$ cat config.mk
export PLATFORM = asap7
export DESIGN_NAME = hazard_stall_unit
export DESIGN_NICKNAME = d
export VERILOG_FILES = /design/src/rtl/pipeline_pkg.sv /design/src/rtl/hazard_wait_timer.sv /design/src/rtl/hazard_stall_unit.sv
export SDC_FILE = /design/constraint.sdc
export NUM_CORES = 1
export LEC_CHECK = 0
export ABC_AREA = 1
export BUFFER_PORTS_ARGS = -buffer_cell BUFx2_ASAP7_75t_R
export CORE_MARGIN = 2.5
export CORE_UTILIZATION = 45
export CORNER = TC
export DETAILED_ROUTE_END_ITERATION = 6
export PLACE_DENSITY = 0.72
export SYNTH_ARGS = -nofsm -noshare
export SYNTH_HDL_FRONTEND = slang
export SYNTH_SLANG_ARGS = --single-unit
$ cat constraint.sdc
# times in ps, capacitances in fF
create_clock -name clk -period 330 [get_ports clk]
set_clock_uncertainty 20 [all_clocks]
set_input_delay 0 -clock clk [delete_from_list [all_inputs] [get_ports clk]]
set_output_delay 0 -clock clk [all_outputs]
set_load 1 [all_outputs]
$ cat src/rtl/pipeline_pkg.sv
// Shared pipeline-control definitions: hazard FSM encoding, register-zero constant
// and the default memory-wait timeout, plus the load-use hazard predicate.
package pipeline_pkg;

  typedef enum logic [1:0] {
    RUN        = 2'd0,
    LOAD_STALL = 2'd1,
    MEM_WAIT   = 2'd2
  } hazard_state_t;

  localparam logic [4:0] REG_ZERO               = 5'd0;
  localparam int         DEFAULT_TIMEOUT_CYCLES = 64;

  // A load into $0 never creates a dependency, so it never stalls.
  function automatic logic is_load_use(
    input logic       ex_mem_read,
    input logic [4:0] ex_rt,
    input logic [4:0] id_rs,
    input logic [4:0] id_rt,
    input logic       id_uses_rt
  );
    return ex_mem_read && (ex_rt != REG_ZERO) &&
           ((ex_rt == id_rs) || (id_uses_rt && (ex_rt == id_rt)));
  endfunction

endpackage

$ cat src/rtl/hazard_wait_timer.sv
// Saturating wait-cycle counter with a sticky timeout flag; usable for any
// memory port that can hold off the pipeline.
module hazard_wait_timer
  import pipeline_pkg::*;
#(
  parameter int TIMEOUT_CYCLES = DEFAULT_TIMEOUT_CYCLES
) (
  input  logic clk,
  input  logic rst_n,
  input  logic i_start,
  input  logic i_inc,
  input  logic i_clear,
  output logic o_timeout
);

  localparam int CW = $clog2(TIMEOUT_CYCLES + 1);
  localparam logic [CW-1:0] LIMIT = CW'(TIMEOUT_CYCLES);

  logic [CW-1:0] r_count;
  logic [CW-1:0] w_nextCount;
  logic          r_timeout;

  always_comb begin
    w_nextCount = r_count;
    if (i_clear) begin
      w_nextCount = '0;
    end else if (i_start) begin
      w_nextCount = CW'(1);
    end else if (i_inc && (r_count < LIMIT)) begin
      w_nextCount = r_count + CW'(1);
    end
  end

  // The flag is sticky: only reset clears it, even after the wait resolves.
  always_ff @(posedge clk or negedge rst_n) begin
    if (!rst_n) begin
      r_count   <= '0;
      r_timeout <= 1'b0;
    end else begin
      r_count <= w_nextCount;
      if (w_nextCount >= LIMIT) begin
        r_timeout <= 1'b1;
      end
    end
  end

  assign o_timeout = r_timeout;

endmodule

$ cat src/rtl/hazard_stall_unit.sv
// Stall/flush/freeze control for hazards that forwarding cannot resolve.
// Optional statistics counters are built when HAZARD_STATS_EN is defined.
module hazard_stall_unit
  import pipeline_pkg::*;
#(
  parameter int TIMEOUT_CYCLES = DEFAULT_TIMEOUT_CYCLES
`ifdef HAZARD_STATS_EN
  , parameter int CNT_W = 16
`endif
) (
  input  logic             clk,
  input  logic             reset,
  input  logic [4:0]       IF_ID_RS,
  input  logic [4:0]       IF_ID_RT,
  input  logic             ID_UsesRT,
  input  logic [4:0]       ID_EX_RT,
  input  logic             ID_EX_MemRead,
  input  logic             ID_Jump,
  input  logic             EX_BranchTaken,
  input  logic             MEM_Req,
  input  logic             MEM_Ready,
  output logic             PC_Write,
  output logic             IF_ID_Write,
  output logic             IF_ID_Flush,
  output logic             ID_EX_Flush,
  output logic             EX_MEM_Write,
  output logic             Mem_Timeout
`ifdef HAZARD_STATS_EN
  , output logic [CNT_W-1:0] Stall_Cycles
  , output logic [CNT_W-1:0] Flush_Count
`endif
);

  hazard_state_t r_state;
  hazard_state_t w_nextState;
  logic          w_memWait;
  logic          w_loadUse;
  logic          w_timerStart;
  logic          w_timerInc;
  logic          w_timerClear;

  assign w_memWait = MEM_Req && !MEM_Ready;
  assign w_loadUse = is_load_use(ID_EX_MemRead, ID_EX_RT, IF_ID_RS, IF_ID_RT, ID_UsesRT);

  always_ff @(posedge clk or negedge reset) begin
    if (!reset) begin
      r_state <= RUN;
    end else begin
      r_state <= w_nextState;
    end
  end

  // LOAD_STALL evaluates hazards exactly like RUN but can never chain a second stall.
  always_comb begin
    w_nextState  = r_state;
    PC_Write     = 1'b1;
    IF_ID_Write  = 1'b1;
    IF_ID_Flush  = 1'b0;
    ID_EX_Flush  = 1'b0;
    EX_MEM_Write = 1'b1;
    w_timerStart = 1'b0;
    w_timerInc   = 1'b0;
    w_timerClear = 1'b0;
    unique case (r_state)
      RUN, LOAD_STALL: begin
        w_nextState = RUN;
        if (w_memWait) begin
          PC_Write     = 1'b0;
          IF_ID_Write  = 1'b0;
          EX_MEM_Write = 1'b0;
          w_timerStart = 1'b1;
          w_nextState  = MEM_WAIT;
        end else if (EX_BranchTaken) begin
          IF_ID_Flush = 1'b1;
          ID_EX_Flush = 1'b1;
        end else if (w_loadUse) begin
          PC_Write    = 1'b0;
          IF_ID_Write = 1'b0;
          ID_EX_Flush = 1'b1;
          if (r_state == RUN) begin
            w_nextState = LOAD_STALL;
          end
        end else if (ID_Jump) begin
          IF_ID_Flush = 1'b1;
        end
      end
      MEM_WAIT: begin
        if (w_memWait) begin
          PC_Write     = 1'b0;
          IF_ID_Write  = 1'b0;
          EX_MEM_Write = 1'b0;
          w_timerInc   = 1'b1;
        end else begin
          w_timerClear = 1'b1;
          w_nextState  = RUN;
        end
      end
      default: w_nextState = RUN;
    endcase
    if (!reset) begin
      PC_Write     = 1'b1;
      IF_ID_Write  = 1'b1;
      IF_ID_Flush  = 1'b0;
      ID_EX_Flush  = 1'b0;
      EX_MEM_Write = 1'b1;
    end
  end

  hazard_wait_timer #(
    .TIMEOUT_CYCLES(TIMEOUT_CYCLES)
  ) u_waitTimer (
    .clk      (clk),
    .rst_n    (reset),
    .i_start  (w_timerStart),
    .i_inc    (w_timerInc),
    .i_clear  (w_timerClear),
    .o_timeout(Mem_Timeout)
  );

`ifdef HAZARD_STATS_EN
  logic [CNT_W-1:0] r_stallCycles;
  logic [CNT_W-1:0] r_flushCount;

  always_ff @(posedge clk or negedge reset) begin
    if (!reset) begin
      r_stallCycles <= '0;
      r_flushCount  <= '0;
    end else begin
      if (!PC_Write && (r_stallCycles != '1)) begin
        r_stallCycles <= r_stallCycles + CNT_W'(1);
      end
      if ((IF_ID_Flush || ID_EX_Flush) && (r_flushCount != '1)) begin
        r_flushCount <= r_flushCount + CNT_W'(1);
      end
    end
  end

  assign Stall_Cycles = r_stallCycles;
  assign Flush_Count  = r_flushCount;
`endif

endmodule

==> key figures, run 1 <==
STA
  • Max Freq: between 3000 and 4000 MHz
  • Post-route setup TNS: 0 ps
  • Tcrit/Tclk final: between 70% and 80%
  • Final worst slack: between 70 and 80 ps
  • Crit path time final: ~250 ps
  • Final Max Tran Viols: 0
  • Final setup vio count: 0
  • Max transition margin: about 82%
  • Tightest Pin Transition: roughly 56 ps
  • RSZ-0062 raised after global routing: no
  • Final hold viol count: 0

Worst setup path
  • Crit end category: flip-flop
  • CP startpoint kind: flip-flop
  • Worst EP arrival: between 200 and 300 ps
  • Worst-path fanout max: 6
  • Crit Path Category: flip-flop to flip-flop
  • Reg2Reg Launch Point: r_state[1]$_DFFE_PN0P_
  • Worst EP required: approximately 330 ps
  • Critical path launch point: r_state[1]$_DFFE_PN0P_
  • Register-to-Register Path Depth: 7

Final layout
  • Finished Cell Area: about 17 µm²
  • Share of cells above drive strength 1: roughly 47%
  • Most frequent cells in the layout: BUFx2 (41), INVx1 (17), NAND2x1 (11), DFFASRHQNx1 (10), TIEHIx1 (10)
  • Net count, final: roughly 170
  • Final core occ: 67.1%
  • Commonest non-fill, non-tap cell in the layout: BUFx2
  • Ant diodes: 0
  • P&R area growth vs syn: 37.2%

Synth
  • Syn avg cell area: ~0.13 µm²
  • Post-synthesis sequential area ratio: between 30% and 40%
  • Mapped Cells: 95
  • Synth warn: 1
  • Synth cell types: 29
  • Yosys top cell area share: 31.1%
  • Cell Area, Synth: 12.2 µm²
  • Synth area leader: DFFASRHQNx1
  • Seq cells post-synth: 10
  • Largest cells by area after synthesis: DFFASRHQNx1 (31%), NAND2x1 (7.9%), XOR2x2 (6.6%)

Power
  • Tot Pwr: about 0.000084 W
  • Cell Pwr Density: 5040 nW/µm²
  • Maximum vdd drop: roughly 0.0038 V
  • Leakage: roughly 12 nW

Clock tree
  • Htree depth: 1
  • Clk Latency, worst-skew pair: about 39 ps
  • Post-CTS resize count: 0
  • Setup bufs post-CTS: 0
  • CTS buffer count: 3
  • Hold buffers post-CTS: 10
  • CTS sink count: 10
  • Maximum clock path buffer count: 2
  • CTS tree: done
  • Worst-path clk slew: 19 ps
  • CTS Root Buffer Type: BUFx2

Place
  • Place WS: around 75 ps
  • Placed instance area: around 16 µm²
  • DP HPWL: between 200 and 250 µm
  • Gpl congestion: ~0.47
  • IO Port Bufs: 28

GRT
  • First-pass GRT wire length: just under 400 µm
  • Largest net degree at the start of global routing: 11
  • Vias in the first global route: ~930
  • Global Route Usage Sum: between 3 and 4%
  • Grt ovf: 0

Routing
  • Total Wirelength: 245 µm
  • Vias: between 800 and 900
  • WL/cell: ~1.4 µm
  • DRC viols: 0
  • Initial DRT Pass Iterations: 2
  • DRT antenna net count: 0
  • Vias per inst: ~4.8
  • Starting DRT DRC Count: 5

Floorplan
  • Die ar.: approximately 100 µm²
  • Core Area: approximately 25 µm²
  • Rows: 18
  • Boundary pin count: 29
  • Die H: approximately 10 µm
  • Starting Density: roughly half
  • Die Wd: between 10 and 15 µm

Flow run
  • Max-Cap Viols: 0

Run status
  • Outcome: complete, no violations

Hold path
  • Hold crit path type: input port to asynchronous set/reset pin
## synthesized netlist by cell type, drive strengths merged
cell type / number
DFFASRHQN: 10
OAI22: 1
AO21: 4
XOR2: 5
NOR3: 1
XNOR2: 2
AOI211: 1
AND3: 5
NOR2: 12
BUF: 1
AO32: 1
TIEHI: 1
OA21: 1
NAND3: 3
OAI21: 4
INV: 20
NAND2: 13
OR4: 1
AOI21: 4
AND2: 5
## final timing paths
kind                                                      to  slack (ps)
max                         u_waitTimer.r_count[5]$_DFF_PN0_          76
min                         u_waitTimer.r_count[2]$_DFF_PN0_           3
max reg2reg                 u_waitTimer.r_count[5]$_DFF_PN0_          76
min reg2reg                u_waitTimer.o_timeout$_DFFE_PN0P_          35
max in group asynchronous  u_waitTimer.o_timeout$_DFFE_PN0P_         268
min in group clk            u_waitTimer.r_count[1]$_DFF_PN0_           7
## layout make-up
| type | instances | area, µm² |
|---|---|---|
| Fill cell | 155 | 8.19 |
| Multi-Input combinational cell | 63 | 7.36 |
| Sequential cell | 10 | 3.79 |
| Timing Repair Buffer | 38 | 2.77 |
| Tap cell | 36 | 1.05 |
| Inverter | 20 | 0.933 |
| Tie cell | 10 | 0.437 |
| Clock buffer | 4 | 0.394 |
## power by group
group	leakage (nW)	switching, W	internal (W)
Clock	0.443	0.0000118	0.0000193
Sequential	1.55	0.00000125	0.0000238
Combinational	9.61	0.0000141	0.0000140
## logic make-up after synthesis
| family | count (synthesis) | share of synthesized area, % |
|---|---|---|
| buffers and inverters | 21 | 8.24 |
| flip-flops | 10 | 31.1 |
| other | 1 | 0.358 |
| AO/OA/AOI/OAI | 16 | 15.1 |
| AND/OR/NAND/NOR | 40 | 36.0 |
| XOR/XNOR | 7 | 9.32 |
## metal layers
layer	GRT usage, %	routed length, µm
M2	5.23	84
M5	2.08	25
M3	5.29	101
M7	0	0
M6	0	0
M4	2.38	33
## state kept, by name, summed over array words and instances (netlist names)
signal / count
u_waitTimer.o_timeout: 1
r_state: 2
u_waitTimer.r_count: 7
## per-stage QoR
| stage | hold WS (ps) | instances |
|---|---|---|
| floorplan | -41.2 | 104 |
| global placement | -15.8 | 167 |
| detailed placement | -15.4 | 167 |
| CTS | 3.13 | 181 |
| global route | 4.41 | 181 |
| finish | 3.42 | 181 |
## critical path, stage by stage (launching register included)
cell and delay (ps):
DFFASRHQNx1 77, INVx2 15, AND2x2 23, AND2x2 21, AO21x2 36, INVx3 15, OAI21x1 13, AOI21x1 14
Note: power is estimated with default switching activity, not from simulation.
==> inputs of run 2 (changes only) <==
PLACE_DENSITY = 0.75   (was 0.72)
clock period = 225 ps   (was 330 ps; I/O delays follow)
==> run 2 against run 1 <==
  * The flow now finishes with violations (setup timing)
  * Largest power group is now combinational logic
  * Via count is 11% higher
  * Largest cell class unchanged
  * Non-clock buffer count up 9
  * Maximum frequency up 4.0%
  * Highest routed layer unchanged
  * Count of clock-buffer cells in the layout unchanged
  * Routed wire length is 16% higher
  * Register-to-register slack worse by 95 ps
  * Worst hold slack gained 1.2 ps
  * Final cell count grew 5.0%
  * Total power up 54%
==> key figures, run 2 (same netlist as run 1, synthesis figures left out) <==
Power
  • Tot Pwr: 0.000130 W (+54%)
  • Maximum vdd drop: 0.00376 V (-2.3%)
  • Cell Pwr Density: 7300 nW/µm² (+45%)
  • Leakage: 13.6 nW (+17%)

GRT
  • M3 Use GR: 7.38% (+2.1 points)
  • M4 Use GR: 3.40% (+1.0 points)
  • Grt ovf: 0 (unchanged)
  • Global Route Usage Sum: 3.62% (+0.61 points)
  • M2 usage: 5.29% (+0.060 points)
  • Vias in the first global route: 1010 (+8.7%)
  • Most Crowded Layer GR: M3
  • First-pass GRT wire length: 460 µm (+18%)
  • Largest net degree at the start of global routing: 11 (unchanged)

Final layout
  • FF+latch area: 3.79 µm² (unchanged)
  • Final core occ: 71.6% (+4.5 points)
  • Ant diodes: 0 (unchanged)
  • Area of the multi-input gates: 7.60 µm² (+3.2%)
  • Top reg by flops: u_waitTimer.r_count
  • Commonest non-fill, non-tap cell in the layout: BUFx2
  • P&R area growth vs syn: 46.4%
  • Final Non-Filler Cells: 190 (+5.0%)
  • Net count, final: 178 (+5.3%)
  • Filler cells: 123 (-21%)
  • Largest register FFs: 7 (unchanged)
  • Share of cells above drive strength 1: 51.9% (+5.1 points)
  • Most frequent cells in the layout: BUFx2 (36), INVx1 (15), BUFx3 (14)

Routing
  • DRC viols: 0 (unchanged)
  • Starting DRT DRC Count: 14 (+9)
  • Initial DRT Pass Iterations: 2 (unchanged)
  • DRT antenna net count: 0 (unchanged)
  • WL/cell: 1.49 µm (+10%)
  • Vias: 967 (+11%)
  • Vias per inst: 5.09 (+5.4%)
  • Total Wirelength: 284 µm (+16%)

Floorplan
  • Starting Density: 48.9% (unchanged)
  • Die ar.: 104 µm² (unchanged)
  • Die H: 10.2 µm (unchanged)
  • Die Wd: 10.2 µm (unchanged)
  • Rows: 18 (unchanged)
  • Core Area: 24.9 µm² (unchanged)
  • Boundary pin count: 29 (unchanged)

Clock tree
  • Worst-path clk slew: 20 ps (about the same)
  • CTS buffer count: 3 (unchanged)
  • Clk Latency, worst-skew pair: 40 ps (about the same)
  • Htree depth: 1 (unchanged)
  • CTS Root Buffer Type: BUFx2
  • CTS sink count: 10 (unchanged)
  • Maximum clock path buffer count: 2 (unchanged)
  • CTS tree: done

STA
  • Final Max Tran Viols: 0 (unchanged)
  • Final setup vio count: 11 (+11)
  • Crit path time final: 244 ps (-9.84 ps)
  • Final worst slack: -19.0 ps (-95.2 ps)
  • RSZ-0062 raised after global routing: yes
  • Final hold viol count: 0 (unchanged)
  • Max Freq: 4100 MHz (+4.0%)
  • Post-route setup TNS: -141 ps (-141 ps)
  • Tightest Pin Transition: 55.2 ps (-0.845 ps)
  • Tcrit/Tclk final: 108% (+32 points)
  • Max transition margin: 82.7% (+0.26 points)

Hold path
  • Hold crit path type: input port to asynchronous set/reset pin

Place
  • Gpl congestion: 0.491 (+4.5%)
  • DP HPWL: 229 µm (+1.1%)
  • Cell Count Post-Placement: 172 (+3.0%)
  • IO Port Bufs: 28 (unchanged)

Run status
  • Outcome: finished, violations left
  • Failing checks: setup timing

Worst setup path
  • Worst EP required: 228 ps (-103 ps)
  • Worst-path fanout max: 3 (-3)
  • CP startpoint kind: flip-flop
  • Crit end category: flip-flop
  • Crit Path Category: flip-flop to flip-flop
  • Flop2flop setup slack: -19 ps (-95 ps)
  • Worst EP arrival: 247 ps (-8 ps)

Flow run
  • Max-Cap Viols: 0 (unchanged)
==> run 2: path summary, 6_finish.rpt <==
kind,to,from,cells after the start
min,u_waitTimer.o_timeout$_DFFE_PN0P_,reset,5
max,u_waitTimer.r_count[3]$_DFF_PN0_,r_state[1]$_DFFE_PN0P_,8
max reg2reg,u_waitTimer.r_count[3]$_DFF_PN0_,r_state[1]$_DFFE_PN0P_,8
max in group asynchronous,r_state[0]$_DFFE_PN0P_,reset,5
min in group clk,u_waitTimer.r_count[0]$_DFF_PN0_,MEM_Ready,6
min reg2reg,u_waitTimer.o_timeout$_DFFE_PN0P_,u_waitTimer.o_timeout$_DFFE_PN0P_,1
==> run 2: worst max-delay path: stages, from the launching register on <==
cell and delay, ps:
DFFASRHQNx1 63, BUFx3 24, INVx2 8, AND3x4 28
NAND3x2 15, NOR2x2 17, INVx2 11, NAND2x1 11
AND3x2 29
==> run 2: per-layer routing <==
| metal | wire length [µm] | share of wire [%] |
|---|---|---|
| M2 | 78 | 27 |
| M3 | 139 | 49 |
| M4 | 53 | 19 |
| M5 | 13 | 4.6 |
| M6 | 0 | 0 |
| M7 | 0 | 0 |
==> run 2: metrics by stage <==
step | setup WS [ps] | hold slack [ps] | cell area [µm²]
2_1_floorplan | -18.7 | -41.2 | 12.6
3_3_place_gp | -0.897 | -15.7 | 16.1
3_5_place_dp | -4.35 | -15.7 | 16.1
4_1_cts | -15.4 | 3.09 | 17.8
5_1_grt | -25.1 | 5.35 | 17.9
6_report | -19.0 | 4.61 | 17.9
==> run 2: final cells by class <==
cell class / instances / share of cell area, %
Inverter: 20 / 5.39
Clock buffer: 4 / 2.20
Sequential cell: 10 / 21.2
Tap cell: 36 / 5.88
Tie cell: 10 / 2.45
Multi-Input combinational cell: 63 / 42.5
Timing Repair Buffer: 47 / 20.3
==> run 2: timing repair <==
| action | 4_1_cts | 5_1_grt |
|---|---|---|
| hold buffers | 10 | 0 |
| setup buffers | 3 | 1 |
| endpoints found under the setup margin | 10 | 12 |
| cloned | 0 | 0 |
| endpoints found under the hold margin | 13 | 0 |
| pin swaps | 5 | 2 |
| gates resized for setup | 10 | 0 |
==> run 2: where the power goes <==
part	internal, W	total [W]	switching (W)	leakage, nW
combinational	0.0000245	0.0000476	0.0000231	11.6
sequential	0.0000350	0.0000364	0.00000146	1.55
clock	0.0000284	0.0000463	0.0000179	0.443
total	0.0000878	0.000130	0.0000425	13.6
